==> src/rtl/plc_arb_pkg.sv <==
// rtl/plc_arb_pkg.sv - shared constants and helpers for the PLC data RAM write arbiter
package plc_arb_pkg;

  localparam int ARB_MODE_FIXED = 0;
  localparam int ARB_MODE_RR    = 1;
  localparam int PLC_DATA_W     = 8;
  localparam int PLC_ADDR_W     = 16;
  localparam int PLC_MAX_CORES  = 16;

  // Caller guarantees at most one bit set; zero maps to index 0.
  function automatic logic [3:0] onehot_to_idx(input logic [PLC_MAX_CORES-1:0] oh);
    logic [3:0] idx;
    idx = '0;
    for (int i = 0; i < PLC_MAX_CORES; i++) begin
      if (oh[i]) idx = idx | 4'(i);
    end
    return idx;
  endfunction

endpackage

==> src/rtl/write_arb_pick.sv <==
// rtl/write_arb_pick.sv - combinational round-robin / fixed-priority grant picker
module write_arb_pick import plc_arb_pkg::*; #(
  parameter int NUM_CORES = 4,
  parameter int IDX_W     = $clog2(NUM_CORES)
) (
  input  logic [NUM_CORES-1:0] req,
  input  logic [IDX_W-1:0]     last,
  input  logic                 mode,
  output logic [NUM_CORES-1:0] grant_onehot,
  output logic [IDX_W-1:0]     grant_idx,
  output logic                 any
);

  logic             found;
  logic [IDX_W-1:0] cand;

  always_comb begin
    grant_onehot = '0;
    found        = 1'b0;
    cand         = '0;
    if (mode) begin
      // Search starts one past the last winner and wraps around.
      for (int k = 1; k <= NUM_CORES; k++) begin
        cand = IDX_W'((int'(last) + k) % NUM_CORES);
        if (!found && req[cand]) begin
          grant_onehot[cand] = 1'b1;
          found              = 1'b1;
        end
      end
    end else begin
      for (int i = 0; i < NUM_CORES; i++) begin
        if (!found && req[i]) begin
          grant_onehot[i] = 1'b1;
          found           = 1'b1;
        end
      end
    end
  end

  assign any       = |req;
  assign grant_idx = IDX_W'(onehot_to_idx(PLC_MAX_CORES'(grant_onehot)));

endmodule

==> src/rtl/rr_write_arbiter.sv <==
// rtl/rr_write_arbiter.sv - N-core one-deep write slots arbitrated onto a single registered RAM write port
module rr_write_arbiter import plc_arb_pkg::*; #(
  parameter int NUM_CORES = 4,
  parameter int DATA_W    = PLC_DATA_W,
  parameter int ADDR_W    = PLC_ADDR_W,
  parameter int RR_MODE   = ARB_MODE_RR
) (
  input  logic                          CLK,
  input  logic                          RST_N,
  input  logic [NUM_CORES-1:0]          CORE_WE,
  input  logic [NUM_CORES*DATA_W-1:0]   CORE_WDATA,
  input  logic [NUM_CORES*ADDR_W-1:0]   CORE_WADDR,
  output logic [NUM_CORES-1:0]          CORE_READY,
  output logic [NUM_CORES-1:0]          CORE_ACK,
  output logic                          RAM_WE,
  output logic [DATA_W-1:0]             RAM_WDATA,
  output logic [ADDR_W-1:0]             RAM_WADDR,
  output logic                          BUSY
);

  localparam int   IDX_W    = $clog2(NUM_CORES);
  localparam logic MODE_BIT = (RR_MODE == ARB_MODE_RR);

  logic [NUM_CORES-1:0] pend;
  logic [DATA_W-1:0]    slot_data [NUM_CORES];
  logic [ADDR_W-1:0]    slot_addr [NUM_CORES];
  logic [IDX_W-1:0]     last;

  logic [NUM_CORES-1:0] grant_onehot;
  logic [IDX_W-1:0]     grant_idx;
  logic                 any;

  write_arb_pick #(
    .NUM_CORES (NUM_CORES),
    .IDX_W     (IDX_W)
  ) u_pick (
    .req          (pend),
    .last         (last),
    .mode         (MODE_BIT),
    .grant_onehot (grant_onehot),
    .grant_idx    (grant_idx),
    .any          (any)
  );

  assign CORE_READY = ~pend;
  assign BUSY       = |pend;

  always_ff @(posedge CLK) begin
    if (!RST_N) begin
      pend      <= '0;
      last      <= IDX_W'(NUM_CORES - 1);
      CORE_ACK  <= '0;
      RAM_WE    <= 1'b0;
      RAM_WDATA <= '0;
      RAM_WADDR <= '0;
      for (int i = 0; i < NUM_CORES; i++) begin
        slot_data[i] <= '0;
        slot_addr[i] <= '0;
      end
    end else begin
      for (int i = 0; i < NUM_CORES; i++) begin
        if (CORE_WE[i] && !pend[i]) begin
          pend[i]      <= 1'b1;
          slot_data[i] <= CORE_WDATA[i*DATA_W +: DATA_W];
          slot_addr[i] <= CORE_WADDR[i*ADDR_W +: ADDR_W];
        end
      end
      // A granted slot was not ready this edge, so its clear never races a capture.
      if (any) begin
        RAM_WE          <= 1'b1;
        RAM_WDATA       <= slot_data[grant_idx];
        RAM_WADDR       <= slot_addr[grant_idx];
        CORE_ACK        <= grant_onehot;
        pend[grant_idx] <= 1'b0;
        if (MODE_BIT) last <= grant_idx;
      end else begin
        RAM_WE    <= 1'b0;
        RAM_WDATA <= '0;
        RAM_WADDR <= '0;
        CORE_ACK  <= '0;
      end
    end
  end

endmodule

==> config.mk <==
export PLATFORM = asap7
export DESIGN_NAME = rr_write_arbiter
export DESIGN_NICKNAME = d
export VERILOG_FILES = /design/src/rtl/plc_arb_pkg.sv /design/src/rtl/write_arb_pick.sv /design/src/rtl/rr_write_arbiter.sv
export SDC_FILE = /design/constraint.sdc
export NUM_CORES = 1
export LEC_CHECK = 0
export BUFFER_PORTS_ARGS = -buffer_cell BUFx4_ASAP7_75t_R
export CORE_UTILIZATION = 51
export CORNER = BC
export CTS_CLUSTER_DIAMETER = 50
export DETAILED_ROUTE_END_ITERATION = 12
export PLACE_DENSITY = 0.76
export SLEW_MARGIN = 20
export SYNTH_ARGS = -nofsm -noshare
export SYNTH_HDL_FRONTEND = slang
export SYNTH_SLANG_ARGS = --single-unit
==> constraint.sdc <==
# times in ps, capacitances in fF
create_clock -name CLK -period 180 [get_ports CLK]
set_input_delay 18 -clock CLK [delete_from_list [all_inputs] [get_ports CLK]]
set_output_delay 18 -clock CLK [all_outputs]
set_load 5 [all_outputs]
# [Word level (Yosys, flattened, before mapping)]
# Memories as Yosys holds them, arrays and structs flattened. A register that Yosys moved wholly into a read port is not among the register bits.
# Index checks and enable logic that the tools add are counted.
[totals] mem_bits_rw=96 reg_bits=11 n_memories=2 wordCells=116 out_inout_bits=34 input_bits=102
[memory_table] name="slot_addr" depth=4 width=16 rd=1 rd_ports_with_merged_regs=1 wr=4 line_no="rr_write_arbiter.sv:26" text="logic [ADDR_W-1:0] slot_addr [NUM_CORES];"
[memory_table] name="slot_data" depth=4 width=8 rd=1 rd_ports_with_merged_regs=1 wr=4 line_no="rr_write_arbiter.sv:25" text="logic [DATA_W-1:0] slot_data [NUM_CORES];"
[op_classes] n_reduce_logical=23 n_addsub=4 n_lt_le_gt_ge=10 bitwise_logic=14 mux=59
[ops] op="2-to-1 mux 16 bit" count=4
[ops] op="2-to-1 mux 1 bit" count=35
[ops] op="2-to-1 mux 8 bit" count=4
[ops] op="2-to-1 mux 4 bit" count=5
[ops] op="< comparator 2 x 3 -> 1 bit (second input constant)" count=5
[ops] op="logical AND 1 bit" count=12
[ops] op="bitwise OR 4 bit" count=3
[ops] op="demux 1 bit (select 2 bit)" count=5
[ops] op=">= comparator 2 x 1 -> 1 bit (second input constant)" count=5
[ops] op="zero test 1 bit" count=9
[ops] op="binary-select mux 1 bit (select 2 bit)" count=4
[ops] op="inverter 4 bit" count=2
[ops] op="bitwise OR 1 bit" count=8
[ops] op="adder 2 x 1 -> 2 bit (second input constant)" count=2
[ops] op="adder 2 bit (second input constant)" count=2
[ops] op="AND 4 bit" count=1
[ops] op="2-to-1 mux 2 bit" count=2
[ops] op="OR reduction 4 bit" count=1
[ops] op="AND reduction 2 bit" count=1

# [Logic depth before layout (Yosys ltp)]
[logic_depth] ltp_word=23 ltp_mapped=9 depth_no_buf=6

# [By module]
# From an unflattened synthesis, not the netlist that was laid out.
[hier_totals] cells_unflattened=582 area_unflattened_um2=77.405
[by_module_without_submodules] module="rr_write_arbiter" n_inst=1 seq_area_each_um2=38.200 cells_per_inst=548 area_each_um2=74.271
[by_module_without_submodules] module="write_arb_pick" n_inst=1 seq_area_each_um2=0.000 cells_per_inst=34 area_each_um2=3.135

# [Least setup slack after synthesis]
# OpenSTA, ideal clock, no wires.
[synth_path] kind="flip-flop to flip-flop" from="register pend[3]" to="register RAM_WADDR[0], read port of slot_addr" path_stages_with_launch=8 setup_time_ps=9.2 t_arrival_ps=214.9 path_buffers=3 period_less_slack_ps=224.1 setup_slack_ps=-44.1 required_time_ps=170.8 cell_sequence="DFFHQNx1 -> INVx2 -> OA211x2 -> BUFx4f -> BUFx3 -> BUFx2 -> AOI211x1 -> AO32x1"
[synth_between] elab_chain_len=15 elab_cells_between_ends=30 classes_between="mux (18); bitwise (3); reduce/logical (9)"
[synth_lines] item="start: declaration" line_no="rr_write_arbiter.sv:24" text="logic [NUM_CORES-1:0] pend;"
[synth_lines] item="start signal: assignment" line_no="rr_write_arbiter.sv:50" text="pend <= '0;"
[synth_lines] item="start signal: indexed assignment" line_no="rr_write_arbiter.sv:63" text="pend[i] <= 1'b1;"
[synth_lines] item="start signal: indexed assignment" line_no="rr_write_arbiter.sv:74" text="pend[grant_idx] <= 1'b0;"
[synth_lines] item="binary-select mux 1 bit (select 2 bit)" line_no="write_arb_pick.sv:25" text="if (!found && req[cand]) begin"
[synth_lines] item="2-to-1 mux 1 bit (not written as such)" line_no="write_arb_pick.sv:25"
[synth_lines] item="2-to-1 mux 1 bit" line_no="write_arb_pick.sv:25"
[synth_lines] item="zero test 1 bit" line_no="write_arb_pick.sv:25"
[synth_lines] item="logical AND 1 bit" line_no="write_arb_pick.sv:25"
[synth_lines] item="2-to-1 mux 1 bit" line_no="write_arb_pick.sv:25"
[synth_lines] item="zero test 1 bit" line_no="write_arb_pick.sv:25"
[synth_lines] item="logical AND 1 bit" line_no="write_arb_pick.sv:25"
[synth_lines] item="2-to-1 mux 1 bit" line_no="write_arb_pick.sv:25"
[synth_lines] item="zero test 1 bit" line_no="write_arb_pick.sv:25"
[synth_lines] item="logical AND 1 bit" line_no="write_arb_pick.sv:25"
[synth_lines] item="2-to-1 mux 4 bit" line_no="write_arb_pick.sv:25"
[synth_lines] item="2-to-1 mux 1 bit" line_no="plc_arb_pkg.sv:15" text="if (oh[i]) idx = idx | 4'(i);"
[synth_lines] item="2-to-1 mux 2 bit (2 in series)" line_no="plc_arb_pkg.sv:15"
[synth_lines] item="end: declaration" line_no="rr_write_arbiter.sv:17" text="output logic [ADDR_W-1:0] RAM_WADDR,"
# Parallel ways exist; a longest one is shown, timed or not. The select of a mux whose other input is x is not followed.
# A chain may end at the register's enable or synchronous reset.

# [Worst setup path in the final report]
[layout_path] from="register pend[3]" to="output BUSY"
[layout_between] elab_chain_len=1
[layout_lines] item="OR reduction 4 bit" line_no="rr_write_arbiter.sv:46" text="assign BUSY = |pend;"
[layout_lines] item="end: declaration" line_no="rr_write_arbiter.sv:18" text="output logic BUSY"
# No other way between the ends.

==> out/qor.yml <==
cts_max_level: 4
routed_wl_mm: 2.60
vias: 8629
p_clk_frac: 0.374
violations: "negative setup slack"
vias_per_cell: 6.89
ys_types: 26
hold_ws_ps: 6.02
yosys_warnings: 1
irDropWorstVdd_uv: 9300
synth_top_flop_cell: "DFFHQNx1"
cp_max_fo: 2
routabilityCongestion: 0.585
yosysTopAreaCell: "DFFHQNx1"
swShare: 0.285
async_flop_share: 0
max_slew_margin: 0.823
grt_overflow: 0
fillCellCount: 722
synthCells: 683
first_global_vias: 7891
drc: 0
yosys-top-cells-area: "DFFHQNx1, AO22x1, AOI211x1, AND3x1, INVx1"
ant_nets: 0
maxCapViolCount: 0
fmax_mhz: 5080
core_area_sq_um: 176
worst_pin_slew_ps: 56.7
finalSetupTns_ps: -390
ys_ff_latch: 131
die_h_um: 15.4
min_period_ps: 197
insertion_delay_ps: 64
io_pins: 136
diodes: 0
start_util: 0.520
place_ws_ps: -17.4
place_hpwl_mm: 1.59
dp_cells: 900
cts_tree: "built"
nets: 1244
dr_wl_m3_mm: 1.31
fin_skew_ps: 4.69
synth.avg_cell_area_sq_um: 0.134
netlist.area_leader.share: 0.417
num_rows: 49
clk_pin_slew_worst_paths_ps: 15
hold_viol_final: 0
die-area_sq_um: 237
fin_cells: 1253
first_iter_violations: 185
seqPwrFrac: 0.329
power_density_mw_per_mm2: 28600
grt_usage: 0.123
p_leak_uw: 0.0862
end_kind: "primary output"
cp-start-kind: "flip-flop"
setup_viol: 28
critPathArrivalTime_ps: 179
cts_root_buf: "BUFx4"
wl_per_cell_um: 2.07
wl_m2_um: 904
post-route-period-util: 1.09
wl_m4_um: 272
grt_pass1_wl_mm: 3.83
cts_sinks: 131
maxSlewViolCount: 0
comb_power_share: 0.297
cts_buffers: 17
drive_above_1_share: 0.507
area_growth_pct: 52.5
worstPathRequired_ps: 162
grt_max_degree: 27
synth_seq_area_share: 0.417
syn_nets: 785
die_w_um: 15.4
port_buffers: 135
p_switching_uw: 1140
fin_ws_ps: -16.7
syn_area_sq_um: 91.7
criticalPathCategory: "flip-flop to primary output"
hold_class: "input pin to flip-flop"
grt_setup_unrepaired: "true"
p_int_uw: 2860
run_status: "finished, violations left"
firstDrtPassIters: 5
cts_buffer_depth: 2
[kinds of logic after synthesis]
logic type | count (synthesis) | synth area share
flip-flops | 131 | 0.417
buffers and inverters | 193 | 0.118
AND/OR/NAND/NOR | 144 | 0.143
AO/OA/AOI/OAI | 215 | 0.323
[layer usage]
| metal | global-route usage | up-vias |
|---|---|---|
| M1 | - | 3366 |
| M2 | 0.274 | 4497 |
| M3 | 0.244 | 648 |
| M4 | 0.0404 | 116 |
| M5 | 0.0422 | 2 |
| M6 | 0 | 0 |
| M7 | 0 | - |
[through the flow]
step / area [sq um] / utilization / power [uW]
6_report: 140 / 0.793 / 4000
5_1_grt: 140 / 0.793 / 4080
4_1_cts: 130 / 0.738 / 3880
3_5_place_dp: 108 / 0.613 / 2280
3_3_place_gp: 108 / 0.613 / 2270
2_1_floorplan: 92.2 / - / 2050
[critical path, stage by stage, from the launching register on]
cell      delay (ps)
DFFHQNx2          46
INVx3              7
OR4x1             30
BUFx3             17
BUFx6f            14
[synthesized netlist by cell type, types with 3 or more instances]
cell type,number
NAND2x1,3
AOI211x1,48
DFFHQNx1,131
OA21x2,4
AOI21x1,5
INVx1,129
AO22x1,122
BUFx6f,4
OA211x2,6
BUFx4f,3
BUFx3,4
AND3x1,76
AO32x1,24
BUFx2,49
NOR2x1,7
OR4x1,26
AND2x2,28
[sequential cells by signal, summed over array words and instances (netlist names)]
signal and cells:
slot_addr 64, slot_data 32, RAM_WADDR 16, RAM_WDATA 8
CORE_ACK 4, pend 4, last 2, RAM_WE 1
[final cells by class]
class                      instances  area [sq um]  share of cell area
inverter                         133          5.96              0.0426
timing repair buffer             494          42.2               0.302
multi-input combinational        365          43.7               0.312
tap                               98          2.86              0.0204
clock inverter                     8         0.991             0.00709
clock buffer                      24          5.90              0.0422
sequential                       131          38.3               0.274
[power by group through the flow]
stage | registers, uW | logic [uW] | clock network, uW
floorplan | 1340 | 710 | 0
global placement | 1350 | 924 | 0
detailed placement | 1350 | 937 | 0
CTS | 1310 | 1070 | 1500
global route | 1320 | 1230 | 1530
finish | 1320 | 1190 | 1500
[final timing paths]
| kind | start | to | slack, ps | depth (start not counted) |
|---|---|---|---|---|
| max | pend[3]$_SDFF_PN0_ | BUSY | -17 | 4 |
| min reg2reg | slot_addr[2][0]$_SDFFCE_PN0P_ | slot_addr[2][0]$_SDFFCE_PN0P_ | 47 | 2 |
| max reg2reg | pend[0]$_SDFF_PN0_ | RAM_WDATA[5]$_SDFF_PN0_ | -16 | 7 |
| min | CORE_WADDR[19] | slot_addr[1][3]$_SDFFCE_PN0P_ | 6 | 5 |
[layout by cell type (no fill, tap or decap), types with 3 or more instances in the layout]
| master | netlist | final |
|---|---|---|
| AND2x2 | 28 | 27 |
| NAND2x1 | 3 | 3 |
| AND2x4 | 1 | 4 |
| NOR2x1 | 7 | 7 |
| BUFx10 | 0 | 16 |
| INVx3 | 0 | 3 |
| DFFHQNx2 | 0 | 6 |
| OA21x2 | 4 | 4 |
| BUFx3 | 4 | 38 |
| OA211x2 | 6 | 6 |
| AOI21x1 | 5 | 6 |
| DFFHQNx1 | 131 | 125 |
| NOR2x2 | 0 | 3 |
| BUFx24 | 0 | 5 |
| AND3x1 | 76 | 76 |
| BUFx2 | 49 | 298 |
| AO22x1 | 122 | 120 |
| BUFx4f | 3 | 4 |
| INVx1 | 129 | 128 |
| AOI211x1 | 48 | 48 |
| BUFx4 | 0 | 133 |
| BUFx6f | 4 | 23 |
| AO32x1 | 24 | 24 |
| OR4x1 | 26 | 26 |
| INVx5 | 0 | 4 |
[what timing repair did]
| action | 4_1_cts | 5_1_grt |
|---|---|---|
| endpoints found under the hold margin | 102 | 39 |
| endpoints found under the setup margin | 26 | 48 |
| hold buffers | 189 | 109 |
| cloned | 3 | 4 |
| resized for setup | 14 | 19 |
| pin swaps | 3 | 4 |
| setup buffers | 8 | 8 |
Note: power is estimated with default switching activity, not from simulation.
